==> src/rtl/breadboard_sweeper_if.sv <==
// Row handshake between the sweeper and its downstream consumer.
interface breadboard_sweeper_if;
    localparam int unsigned IDX_W  = 4;
    localparam int unsigned F_W    = 10;
    localparam int unsigned ONES_W = 4;

    logic              out_valid;
    logic              out_ready;
    logic [IDX_W-1:0]  out_idx;
    logic [F_W-1:0]    out_f;
    logic [ONES_W-1:0] out_ones;

    modport master (
        output out_valid,
        output out_idx,
        output out_f,
        output out_ones,
        input  out_ready
    );

    modport slave (
        input  out_valid,
        input  out_idx,
        input  out_f,
        input  out_ones,
        output out_ready
    );
endinterface

==> src/rtl/breadboard_sweeper.sv <==
// Walks {w,x,y,z} through 0..LAST, lets the Breadboard settle, captures f and
// hands each row downstream with its index and popcount.
module breadboard_sweeper #(
    parameter int unsigned SETTLE = 2,
    parameter int unsigned LAST   = 15
) (
    input  logic                        clk,
    input  logic                        rst_n,
    input  logic                        start,
    output logic                        w,
    output logic                        x,
    output logic                        y,
    output logic                        z,
    input  logic [9:0]                  f,
    breadboard_sweeper_if.master        out_if,
    output logic                        busy,
    output logic                        done
);
    localparam int unsigned IDX_W  = 4;
    localparam int unsigned CNT_W  = 4;
    localparam int unsigned F_W    = 10;
    localparam int unsigned ONES_W = 4;

    typedef enum logic [1:0] {
        IDLE  = 2'd0,
        DRIVE = 2'd1,
        HOLD  = 2'd2,
        DONE  = 2'd3
    } state_t;

    state_t              state_q, state_d;
    logic [IDX_W-1:0]    idx_q, idx_d;
    logic [CNT_W-1:0]    cnt_q, cnt_d;
    logic                valid_q, valid_d;
    logic [IDX_W-1:0]    oidx_q, oidx_d;
    logic [F_W-1:0]      of_q, of_d;
    logic [ONES_W-1:0]   ones_q, ones_d;
    logic                busy_q, busy_d;
    logic                done_q, done_d;

    // Number of set bits in a captured row (max 10 fits in 4 bits).
    function automatic logic [ONES_W-1:0] popcount(input logic [F_W-1:0] v);
        logic [ONES_W-1:0] n;
        n = '0;
        for (int i = 0; i < int'(F_W); i++) begin
            n = n + ONES_W'(v[i]);
        end
        return n;
    endfunction

    // State and datapath registers, synchronous active-low reset.
    always_ff @(posedge clk) begin
        if (!rst_n) begin
            state_q <= IDLE;
            idx_q   <= '0;
            cnt_q   <= '0;
            valid_q <= 1'b0;
            oidx_q  <= '0;
            of_q    <= '0;
            ones_q  <= '0;
            busy_q  <= 1'b0;
            done_q  <= 1'b0;
        end else begin
            state_q <= state_d;
            idx_q   <= idx_d;
            cnt_q   <= cnt_d;
            valid_q <= valid_d;
            oidx_q  <= oidx_d;
            of_q    <= of_d;
            ones_q  <= ones_d;
            busy_q  <= busy_d;
            done_q  <= done_d;
        end
    end

    // Next-state and next-output logic; everything holds unless a transition fires.
    always_comb begin
        state_d = state_q;
        idx_d   = idx_q;
        cnt_d   = cnt_q;
        valid_d = valid_q;
        oidx_d  = oidx_q;
        of_d    = of_q;
        ones_d  = ones_q;

        case (state_q)
            IDLE: begin
                if (start) begin
                    state_d = DRIVE;
                    idx_d   = '0;
                    cnt_d   = '0;
                end
            end
            DRIVE: begin
                if (cnt_q == CNT_W'(SETTLE - 1)) begin
                    of_d    = f;
                    ones_d  = popcount(f);
                    oidx_d  = idx_q;
                    valid_d = 1'b1;
                    cnt_d   = '0;
                    state_d = HOLD;
                end else begin
                    cnt_d = cnt_q + CNT_W'(1);
                end
            end
            HOLD: begin
                if (valid_q && out_if.out_ready) begin
                    valid_d = 1'b0;
                    if (idx_q == IDX_W'(LAST)) begin
                        state_d = DONE;
                    end else begin
                        idx_d   = idx_q + IDX_W'(1);
                        cnt_d   = '0;
                        state_d = DRIVE;
                    end
                end
            end
            DONE: begin
                idx_d   = '0;
                state_d = IDLE;
            end
            default: begin
                state_d = IDLE;
            end
        endcase

        busy_d = (state_d != IDLE);
        done_d = (state_d == DONE);
    end

    // Stimulus is the index register itself, so it is glitch-free and registered.
    assign w = idx_q[3];
    assign x = idx_q[2];
    assign y = idx_q[1];
    assign z = idx_q[0];

    assign out_if.out_valid = valid_q;
    assign out_if.out_idx   = oidx_q;
    assign out_if.out_f     = of_q;
    assign out_if.out_ones  = ones_q;
    assign busy             = busy_q;
    assign done             = done_q;
endmodule

==> src/flat_wrapper.sv <==
// flat-port wrapper written by rule: the top's interface ports become plain ports
module breadboard_sweeper_flat 
#(
    parameter int unsigned SETTLE = 2,
    parameter int unsigned LAST   = 15
)
  (clk, rst_n, start, w, x, y, z, f, busy, done, out_if_out_valid, out_if_out_idx, out_if_out_f, out_if_out_ones, out_if_out_ready);
  breadboard_sweeper_if out_if_i ();
  input  logic clk;
  input  logic rst_n;
  input  logic start;
  output logic w;
  output logic x;
  output logic y;
  output logic z;
  input  logic [9:0] f;
  output logic busy;
  output logic done;
  output wire logic [$bits(out_if_i.out_valid)-1:0] out_if_out_valid;
  output wire logic [$bits(out_if_i.out_idx)-1:0] out_if_out_idx;
  output wire logic [$bits(out_if_i.out_f)-1:0] out_if_out_f;
  output wire logic [$bits(out_if_i.out_ones)-1:0] out_if_out_ones;
  input wire logic [$bits(out_if_i.out_ready)-1:0] out_if_out_ready;
  assign out_if_out_valid = out_if_i.out_valid;
  assign out_if_out_idx = out_if_i.out_idx;
  assign out_if_out_f = out_if_i.out_f;
  assign out_if_out_ones = out_if_i.out_ones;
  assign out_if_i.out_ready = out_if_out_ready;
  breadboard_sweeper #(.SETTLE(SETTLE), .LAST(LAST)) u_core (.clk(clk), .rst_n(rst_n), .start(start), .w(w), .x(x), .y(y), .z(z), .f(f), .out_if(out_if_i), .busy(busy), .done(done));
endmodule
==> config.mk <==
export PLATFORM = ihp-sg13g2
export DESIGN_NAME = breadboard_sweeper_flat
export DESIGN_NICKNAME = d
export VERILOG_FILES = /design/src/rtl/breadboard_sweeper_if.sv /design/src/rtl/breadboard_sweeper.sv /design/src/flat_wrapper.sv
export SDC_FILE = /design/constraint.sdc
export NUM_CORES = 1
export LEC_CHECK = 0
export ABC_AREA = 0
export BUFFER_PORTS_ARGS = -buffer_cell sg13g2_buf_2
export CORE_MARGIN = 20
export CORE_UTILIZATION = 60
export DETAILED_ROUTE_END_ITERATION = 7
export PLACE_DENSITY_LB_ADDON = 0.1
export SETUP_SLACK_MARGIN = 0.3
export SLEW_MARGIN = 10
export SYNTH_ARGS = -nofsm -noshare
export SYNTH_HDL_FRONTEND = slang
export SYNTH_SLANG_ARGS = --single-unit
==> constraint.sdc <==
create_clock -name clk -period 2.57 [get_ports clk]
set_input_delay 0.1285 -clock clk [delete_from_list [all_inputs] [get_ports clk]]
set_output_delay 0.1285 -clock clk [all_outputs]
set_load 0.02 [all_outputs]
==> results.json, run 1 <==
{
  "grt_pass1_wl_um": 10680,
  "drive_gt1_share_pct": 16.11,
  "die_area_mm2": 0.01381,
  "tns_ns": 0,
  "grt_usage_pct": 6.872,
  "ys_types": 31,
  "period_needed_ns": 1.547,
  "hold_class": "primary input to flip-flop",
  "grt_max_degree": 9,
  "clk_pin_slew_ns": 0.04,
  "status": "finished, final reports clean",
  "critPathLaunch": "u_core.cnt_q[0]$_SDFFE_PN0P_",
  "cp-end-kind": "flip-flop",
  "drv_slew": 0,
  "ys_ff_latch": 31,
  "ys_seq_area_share_pct": 42.10,
  "syn_to_final_growth_pct": 18.66,
  "finalHoldViolations": 0,
  "start_kind": "flip-flop",
  "drtAntennaViolNets": 0,
  "cpMaxStageDelayCell": "nor2_1",
  "cts_htree_levels": 3,
  "gp_congestion": 0.4927,
  "yosys_warnings": 1,
  "nWellTaps": 0,
  "drtPass1Iterations": 4,
  "clock_skew_ns": 0.003344,
  "grt_pass1_vias": 1837,
  "yosys.area.top_type": "dfrbpq_1",
  "tightest_slew_ns": 0.3116,
  "cp_common_cell": "nand3_1",
  "port_buffers": 38,
  "clk_latency_ns": 0.22,
  "reg2reg_from": "u_core.cnt_q[0]$_SDFFE_PN0P_",
  "cts.sinks": 31,
  "power.total_mw": 1.063,
  "leakagePower_nw": 97.59,
  "diodes": 0,
  "synth_area_mm2": 0.003607,
  "cts_hold_buf": 0,
  "grt_overflow": 0,
  "synth_cells": 249,
  "clock.fmax_mhz": 646.3,
  "fin_crit_sh_pct": 60.21,
  "dr.first_iter.drc_count": 45,
  "drv_cap": 0,
  "required_ns": 2.67,
  "vias": 1835,
  "cts.path.max_buffers": 2,
  "cts.repair.resized": 0,
  "cp_cell_sequence": "nor2b_1, nand3_1, nor2_1, buf_1, nand3_1, nor4_1, nor4_2",
  "cp.arrival_ns": 1.65,
  "viasPerCell": 5.578,
  "synth_top_cell_area_share_pct": 42.10,
  "drv_fanout": 0,
  "setup_violations": 0,
  "cts-root-buf": "buf_4",
  "fill_cells": 268,
  "synth.area.top_cells": "dfrbpq_1 (42%), a21oi_1 (9.6%), nand2_1 (7.6%), nor2_1 (5.6%), xnor2_1 (4.0%)",
  "die_h_um": 117.5,
  "cp_max_fo": 8,
  "cts_made_buffers": 9,
  "relSlewSlack_pct": 87.57,
  "crit_family": "simple AND/OR/NAND/NOR gates",
  "critPathMaxStageDelay_ns": 0.30,
  "hp-start": "rst_n",
  "ir_drop_mv": 3.906,
  "power_density_mw_per_mm2": 248.3,
  "cts_tree": "done",
  "cp_num_buf_inv": 1,
  "ff_latch_area_mm2": 0.001519,
  "dp_hpwl_um": 5317,
  "rsz0062_at_grt": "false",
  "multi_input_area_mm2": 0.001903,
  "row_count": 19,
  "io_pins": 39,
  "path_class": "flip-flop to flip-flop",
  "synth_flop_cell": "dfrbpq_1",
  "core_area_mm2": 0.005550,
  "nets": 344,
  "die_width_um": 117.5,
  "wire_per_inst_um": 19.89,
  "start_util_pct": 64.99,
  "drt_wl_total_um": 6543,
  "antenna_found_initial": 0,
  "postCtsSetupBuffers": 0,
  "drc_errors": 0,
  "synth_area_per_cell_um2": 14.49
}
[per-layer routing]
layer | wire, µm | track usage, %
Metal2 | 3516 | 17.74
Metal3 | 2897 | 10.64
Metal4 | 128 | 0
Metal5 | 0 | 0
[per-stage QoR]
step	hold slack, ns	setup WS [ns]	util (%)	instances	instance area [µm²]
after floorplan	0.2184	1.253	-	279	3825
after global placement	0.2849	1.035	74.66	319	4144
after detailed placement	0.2927	1.027	74.66	319	4144
after CTS	0.1117	1.012	77.12	329	4280
after global routing	0.1126	0.8235	77.12	329	4280
final	0.1140	1.023	77.12	329	4280
[final cells by class]
type	count	area share, %
clock buffers	9	3.052
clock inverters	1	0.1272
inverters	8	1.017
multi-input cells	196	44.47
flip-flops and latches	31	35.48
tie cells	31	5.256
repair buffers	53	10.60
[state kept, by name, indices dropped and copies added (netlist names)]
register	count
u_core.state_q	2
u_core.out_if.out_idx	4
u_core.idx_q	4
u_core.busy	1
u_core.out_if.out_ones	4
u_core.cnt_q	4
u_core.done	1
u_core.out_if.out_f	10
u_core.out_if.out_valid	1
[final timing paths]
kind              cells past startpoint  slack (ns)                                      to
setup reg to reg                      7        1.02  u_core.out_if.out_ones[2]$_SDFFE_PN0P_
hold / removal                        2        0.11                  u_core.done$_SDFF_PN0_
hold reg to reg                       2        0.30     u_core.out_if.out_f[5]$_SDFFE_PN0P_
setup / recovery                      7        1.02  u_core.out_if.out_ones[2]$_SDFFE_PN0P_
[synth_stat cells, types with 2 or more instances]
cell and number:
nor2_1 28, xor2_1 2, xnor2_1 10, nor3_1 3, inv_1 8, a221oi_1 4
dfrbpq_1 31, nor2b_1 5, nand3_1 11, nand2_1 38, buf_1 10, mux2_2 4
buf_8 2, and2_1 9, a21oi_1 38, a22oi_1 4, or2_1 2, nand3b_1 2
o21ai_1 9, a21o_1 6, nand4_1 3, and4_1 3, nor4_2 2, nand2b_1 6
and3_1 3
[worst reg2reg max path, stage by stage, from the launching register on]
cell and delay [ns]:
dfrbpq_1 0.23, nor2b_1 0.15, nand3_1 0.18, nor2_1 0.30, buf_1 0.22, nand3_1 0.10, nor4_1 0.17, nor4_2 0.08
[power breakdown]
part           switching, mW  internal (mW)
registers            0.00556          0.668
clock network          0.114          0.129
logic                 0.0860         0.0600
total                  0.206          0.857
[layout by cell type, fill, tap and decap left out, drive strengths merged, types with 10 or more instances in the layout]
| master | n |
|---|---|
| a21oi | 38 |
| buf | 62 |
| dfrbpq | 31 |
| nand2 | 38 |
| nand3 | 11 |
| nor2 | 28 |
| tiehi | 31 |
| xnor2 | 10 |
[cell families after synthesis]
family	count (synthesis)	share of synthesized area [%]
and+or+nand+nor	118	28.47
AOI/OAI and AO/OA	61	16.75
DFF	31	42.10
buffers and inverters	21	4.930
xor gates and xnor gates	12	4.829
muxes	5	2.716
other	1	0.2012
No activity file was read; power rests on OpenSTA's default activity.
==> run 2, diff against run 1 <==
--- a/config.mk
+++ b/config.mk
@@ -8,7 +8,7 @@
 export ABC_AREA = 0
 export BUFFER_PORTS_ARGS = -buffer_cell sg13g2_buf_2
 export CORE_MARGIN = 20
-export CORE_UTILIZATION = 60
+export CORE_UTILIZATION = 51
 export DETAILED_ROUTE_END_ITERATION = 7
 export PLACE_DENSITY_LB_ADDON = 0.1
 export SETUP_SLACK_MARGIN = 0.3
==> constraint.sdc (replaced) <==
create_clock -name clk -period 1.4 [get_ports clk]
set_input_delay 0.07 -clock clk [delete_from_list [all_inputs] [get_ports clk]]
set_output_delay 0.07 -clock clk [all_outputs]
set_load 0.02 [all_outputs]
==> results.json, run 2 (synthesis results as in run 1) <==
{
  "critPathMaxStageDelay_ns": 0.19,
  "syn_to_final_growth_pct": 34.51,
  "tns_ns": 0,
  "hold_class": "primary input to flip-flop",
  "cts-root-buf": "buf_4",
  "hp-start": "f[1]",
  "top_layer_used": "Metal5",
  "cp-end-kind": "flip-flop",
  "viasPerCell": 5.619,
  "post-route-util_pct": 73.18,
  "drv_cap": 0,
  "wire_per_inst_um": 21.32,
  "grt_pass1_vias": 1975,
  "crit_end": "u_core.out_if.out_ones[1]$_SDFFE_PN0P_",
  "port_buffers": 38,
  "grt_max_degree": 9,
  "largest_reg_flops": 10,
  "cp_max_fo": 7,
  "wl_metal4_um": 393,
  "relSlewSlack_pct": 90.62,
  "row_count": 21,
  "vias": 2079,
  "final_cells": 370,
  "grt_pass1_wl_um": 12030,
  "start_util_pct": 54.41,
  "metal3WireLength_um": 3101,
  "clock_skew_ns": 0.002952,
  "r2r-end": "u_core.out_if.out_ones[1]$_SDFFE_PN0P_",
  "final_cell_mix": "buf_2 (47), buf_1 (42), nand2_1 (33), tiehi (31)",
  "critPathLaunch": "u_core.cnt_q[0]$_SDFFE_PN0P_",
  "required_ns": 1.49,
  "ir_drop_mv": 2.140,
  "wl_metal2_um": 4356,
  "power_density_mw_per_mm2": 417.5,
  "die_h_um": 124.1,
  "nWellTaps": 0,
  "drive_gt1_share_pct": 26.76,
  "path_depth": 7,
  "diodes": 0,
  "drv_slew": 0,
  "cts_htree_levels": 3,
  "clk_pin_slew_ns": 0.04,
  "r2r_setup_slack_ns": 0.27,
  "finalHoldViolations": 0,
  "ff2ff_path_depth": 7,
  "post-place-cells": 324,
  "layout_commonest_cell": "buf_2",
  "die_area_mm2": 0.01540,
  "leakagePower_nw": 138.5,
  "nets": 385,
  "cts_made_buffers": 9,
  "drtPass1Iterations": 4,
  "cp_cell_sequence": "nor2b_2, nand3_1, nor2_2, buf_2, buf_8, o21ai_1, nor3_2",
  "cpMaxStageDelayCell": "dfrbpq_2",
  "cts_tree": "done",
  "drt_wl_total_um": 7887,
  "cp.arrival_ns": 1.22,
  "cts.sinks": 31,
  "grt_overflow": 0,
  "io_pins": 39,
  "antenna_found_initial": 0,
  "dp_hpwl_um": 5744,
  "grt_usage_pct": 6.931,
  "die_width_um": 124.1,
  "clk_latency_ns": 0.22,
  "clock.fmax_mhz": 888.4,
  "setup_violations": 0,
  "drtAntennaViolNets": 0,
  "tightest_slew_ns": 0.2351,
  "dr.first_iter.drc_count": 111,
  "path_class": "flip-flop to flip-flop",
  "cts.path.max_buffers": 2,
  "status": "finished, final reports clean",
  "gp_congestion": 0.4926,
  "period_needed_ns": 1.126,
  "reg2reg_from": "u_core.cnt_q[0]$_SDFFE_PN0P_",
  "crit_family": "simple AND/OR/NAND/NOR gates",
  "start_kind": "flip-flop",
  "rsz0062_at_grt": "true",
  "fin_crit_sh_pct": 80.40,
  "cp_num_buf_inv": 2,
  "core_area_mm2": 0.006630,
  "drc_errors": 0,
  "drv_fanout": 0
}
[run 2: how the worst min path moves through the flow]
stage / endpoint / depth (start not counted)
after CTS: u_core.out_if.out_ones[1]$_SDFFE_PN0P_ / 3
after global routing: u_core.out_if.out_f[2]$_SDFFE_PN0P_ / 3
after global placement: u_core.out_if.out_f[2]$_SDFFE_PN0P_ / 2
final: u_core.out_if.out_f[1]$_SDFFE_PN0P_ / 3
after detailed placement: u_core.out_if.out_f[5]$_SDFFE_PN0P_ / 2
after floorplan: u_core.out_if.out_ones[1]$_SDFFE_PN0P_ / 2
[run 2: area by class of cell]
class	instances	area, µm²
multi-input combinational	196	2034
fill	318	1778
sequential	31	1530
timing repair buffer	94	883.6
tie	31	225.0
clock buffer	9	130.6
inverter	8	43.55
clock inverter	1	5.443
[run 2: report_power, final]
group          total, mW  switching [mW]  internal, mW
Sequential          1.24          0.0101          1.23
Combinational      0.346           0.189         0.157
Clock              0.442           0.205         0.237
Total               2.03           0.405          1.62
[run 2: tightest hold or removal path: stages]
cell and delay [ns]:
buf_16 0.06, nand2_1 0.05, a21oi_1 0.05
[run 2: routing by layer]
metal   vias to the layer above  track usage (%)
Metal5                        -                0
Metal4                        4                0
Metal3                       70            9.984
Metal2                      911            18.87
Metal1                     1094                -
[run 2: timing repair]
| action | in CTS | in global routing |
|---|---|---|
| pin swaps | 8 | 19 |
| hold buffers | 0 | 0 |
| gates resized for setup | 12 | 40 |
| endpoints found under the setup margin | 22 | 19 |
| setup buffers | 11 | 25 |
[run 2: stage by stage]
stage	worst slack (ns)	total power, mW	area (µm²)	hold slack [ns]
after floorplan	0.1882	1.451	3856	0.1599
after detailed placement	0.03076	1.523	4184	0.2924
after CTS	0.2992	1.980	4453	0.05752
after global placement	0.07575	1.517	4184	0.2860
final	0.2744	2.025	4852	0.04646
after global routing	0.2076	2.107	4852	0.02838
==> run 3, diff against run 2 <==
--- a/config.mk
+++ b/config.mk
@@ -8,7 +8,7 @@
 export ABC_AREA = 0
 export BUFFER_PORTS_ARGS = -buffer_cell sg13g2_buf_2
 export CORE_MARGIN = 20
-export CORE_UTILIZATION = 51
+export CORE_UTILIZATION = 57
 export DETAILED_ROUTE_END_ITERATION = 7
 export PLACE_DENSITY_LB_ADDON = 0.1
 export SETUP_SLACK_MARGIN = 0.3
==> constraint.sdc (replaced) <==
create_clock -name clk -period 1.05 [get_ports clk]
set_input_delay 0.0525 -clock clk [delete_from_list [all_inputs] [get_ports clk]]
set_output_delay 0.0525 -clock clk [all_outputs]
set_load 0.02 [all_outputs]
==> results.json, run 3 (synthesis results as in run 1) <==
{
  "status": "finished with violations",
  "violations": "setup timing",
  "layout_setup_ws_ns": -0.05538,
  "cts.sinks": 31,
  "grt_pass1_vias": 2068,
  "final_cell_mix": "buf_1 (58), buf_2 (47), tiehi (31), nand2_1 (24), dfrbpq_1 (24)",
  "drive_gt1_share_pct": 33.59,
  "start_util_pct": 60.24,
  "post-place-cells": 366,
  "port_buffers": 38,
  "cpMaxStageDelayCell": "nor4_1",
  "cts_made_buffers": 9,
  "required_ns": 1.15,
  "fin_crit_sh_pct": 105.3,
  "setup_violations": 7,
  "layout_commonest_cell": "buf_1",
  "cts_hold_buf": 0,
  "cp.arrival_ns": 1.21,
  "die_h_um": 119.6,
  "grt_pass1_wl_um": 12360,
  "clk_latency_ns": 0.23,
  "drv_fanout": 0,
  "cts.path.max_buffers": 2,
  "drv_slew": 0,
  "hold_class": "primary input to flip-flop",
  "wire_per_inst_um": 24.60,
  "gp_congestion": 0.5052,
  "drv_cap": 0,
  "multi_input_area_mm2": 0.002121,
  "drt_wl_total_um": 9741,
  "path_class": "primary input to flip-flop",
  "start_kind": "primary input",
  "ir_drop_mv": 7.711,
  "vias": 2317,
  "metal3WireLength_um": 3845,
  "nets": 405,
  "io_pins": 39,
  "die_area_mm2": 0.01429,
  "grt_max_degree": 9,
  "ff2ff_path_depth": 9,
  "r2r_setup_slack_ns": -0.05,
  "power.total_mw": 2.899,
  "tightest_slew_ns": 0.2515,
  "fill_cells": 185,
  "period_needed_ns": 1.105,
  "diodes": 0,
  "grt_overflow": 0,
  "final_cells": 396,
  "nWellTaps": 0,
  "finalHoldWorstSlack_ns": 0.05475,
  "cp_cell_sequence": "buf_2, buf_1, nand4_1, a21oi_1, nor2_1, a21oi_1, a21oi_1, nor4_1, nor4_2",
  "drtAntennaViolNets": 0,
  "critPathMaxStageDelay_ns": 0.20,
  "relSlewSlack_pct": 89.97,
  "cp-end-kind": "flip-flop",
  "crit_family": "simple AND/OR/NAND/NOR gates",
  "syn_to_final_growth_pct": 47.08,
  "viasPerCell": 5.851,
  "rsz0062_at_grt": "true",
  "critPathLaunch": "f[4]",
  "core_area_mm2": 0.005988,
  "grt_usage_pct": 7.791,
  "clock_skew_ns": 0.009103,
  "dp_hpwl_um": 5930,
  "drtPass1Iterations": 4,
  "crit_end": "u_core.out_if.out_ones[2]$_SDFFE_PN0P_",
  "cp_common_cell": "a21oi_1",
  "cts-root-buf": "buf_4",
  "row_count": 20,
  "ff_latch_area_mm2": 0.001531,
  "die_width_um": 119.6,
  "largest_reg_flops": 10,
  "finalHoldViolations": 0,
  "r2r-end": "u_core.out_if.out_valid$_SDFFE_PN0P_",
  "wl_metal2_um": 5093,
  "drc_errors": 0,
  "cts_tree": "done",
  "path_depth": 9,
  "clock.fmax_mhz": 904.7,
  "wl_metal4_um": 803,
  "leakagePower_nw": 91.70,
  "reg2reg_from": "u_core.cnt_q[0]$_SDFFE_PN0P_",
  "clk_pin_slew_ns": 0.04,
  "cp_max_fo": 8,
  "cts_htree_levels": 3,
  "antenna_found_initial": 0,
  "cp_num_buf_inv": 2,
  "dr.first_iter.drc_count": 181,
  "place_ws_ns": -0.2396,
  "power_density_mw_per_mm2": 546.5
}
==> run 3: cell count changes in the layout (fill, tap and decap cells not counted), sizes merged <==
cell  change
buf      +26
==> run 3: repair_timing <==
item	4_1_cts	5_1_grt
setup buffers	13	1
endpoints found under the hold margin	0	0
pin swaps	15	18
resized for setup	19	46
setup endpoints to repair	31	32
==> run 3: worst min-delay path, cell delays in order <==
cell and delay (ns):
buf_2 0.09, nand2_2 0.05, a21oi_2 0.04
==> run 3: worst min-delay path by stage <==
| stage | start | end | slack [ns] | cells after the start |
|---|---|---|---|---|
| 2_1_floorplan | rst_n | u_core.out_if.out_ones[1]$_SDFFE_PN0P_ | 0.14 | 2 |
| 3_3_place_gp | f[7] | u_core.out_if.out_f[7]$_SDFFE_PN0P_ | 0.27 | 3 |
| 3_5_place_dp | f[7] | u_core.out_if.out_f[7]$_SDFFE_PN0P_ | 0.27 | 3 |
| 4_1_cts | f[7] | u_core.out_if.out_f[7]$_SDFFE_PN0P_ | 0.04 | 3 |
| 5_1_grt | f[5] | u_core.out_if.out_f[5]$_SDFFE_PN0P_ | 0.05 | 3 |
| 6_report | f[7] | u_core.out_if.out_f[7]$_SDFFE_PN0P_ | 0.05 | 3 |
==> run 3: cell type report <==
class / instances / share of cell area, %
Clock inverter: 1 / 0.1026
Timing Repair Buffer: 114 / 22.71
Clock buffer: 15 / 3.283
Sequential cell: 31 / 28.86
Tie cell: 31 / 4.241
Multi-Input combinational cell: 196 / 39.98
Inverter: 8 / 0.8208
==> run 3: report_power, final <==
group	switching, mW	total (mW)	internal [mW]
sequential	0.0131	1.65	1.64
clock	0.338	0.718	0.381
combinational	0.285	0.533	0.247
total	0.636	2.90	2.26
==> run 3: routing by layer <==
metal	up-vias	part of all wire, %	global-route usage, %
Metal1	1136	-	-
Metal5	-	0	0
Metal2	1069	52	20.89
Metal3	112	39	11.51
Metal4	0	8.2	0
==> run 3: through the flow <==
step / setup TNS, ns / utilization, % / area [µm²]
2_1_floorplan: -0.3165 / - / 4012
3_3_place_gp: -0.5720 / 77.30 / 4629
3_5_place_dp: -0.7807 / 77.30 / 4629
4_1_cts: 0 / 83.91 / 5024
5_1_grt: -1.214 / 88.61 / 5305
6_report: -0.1244 / 88.61 / 5305
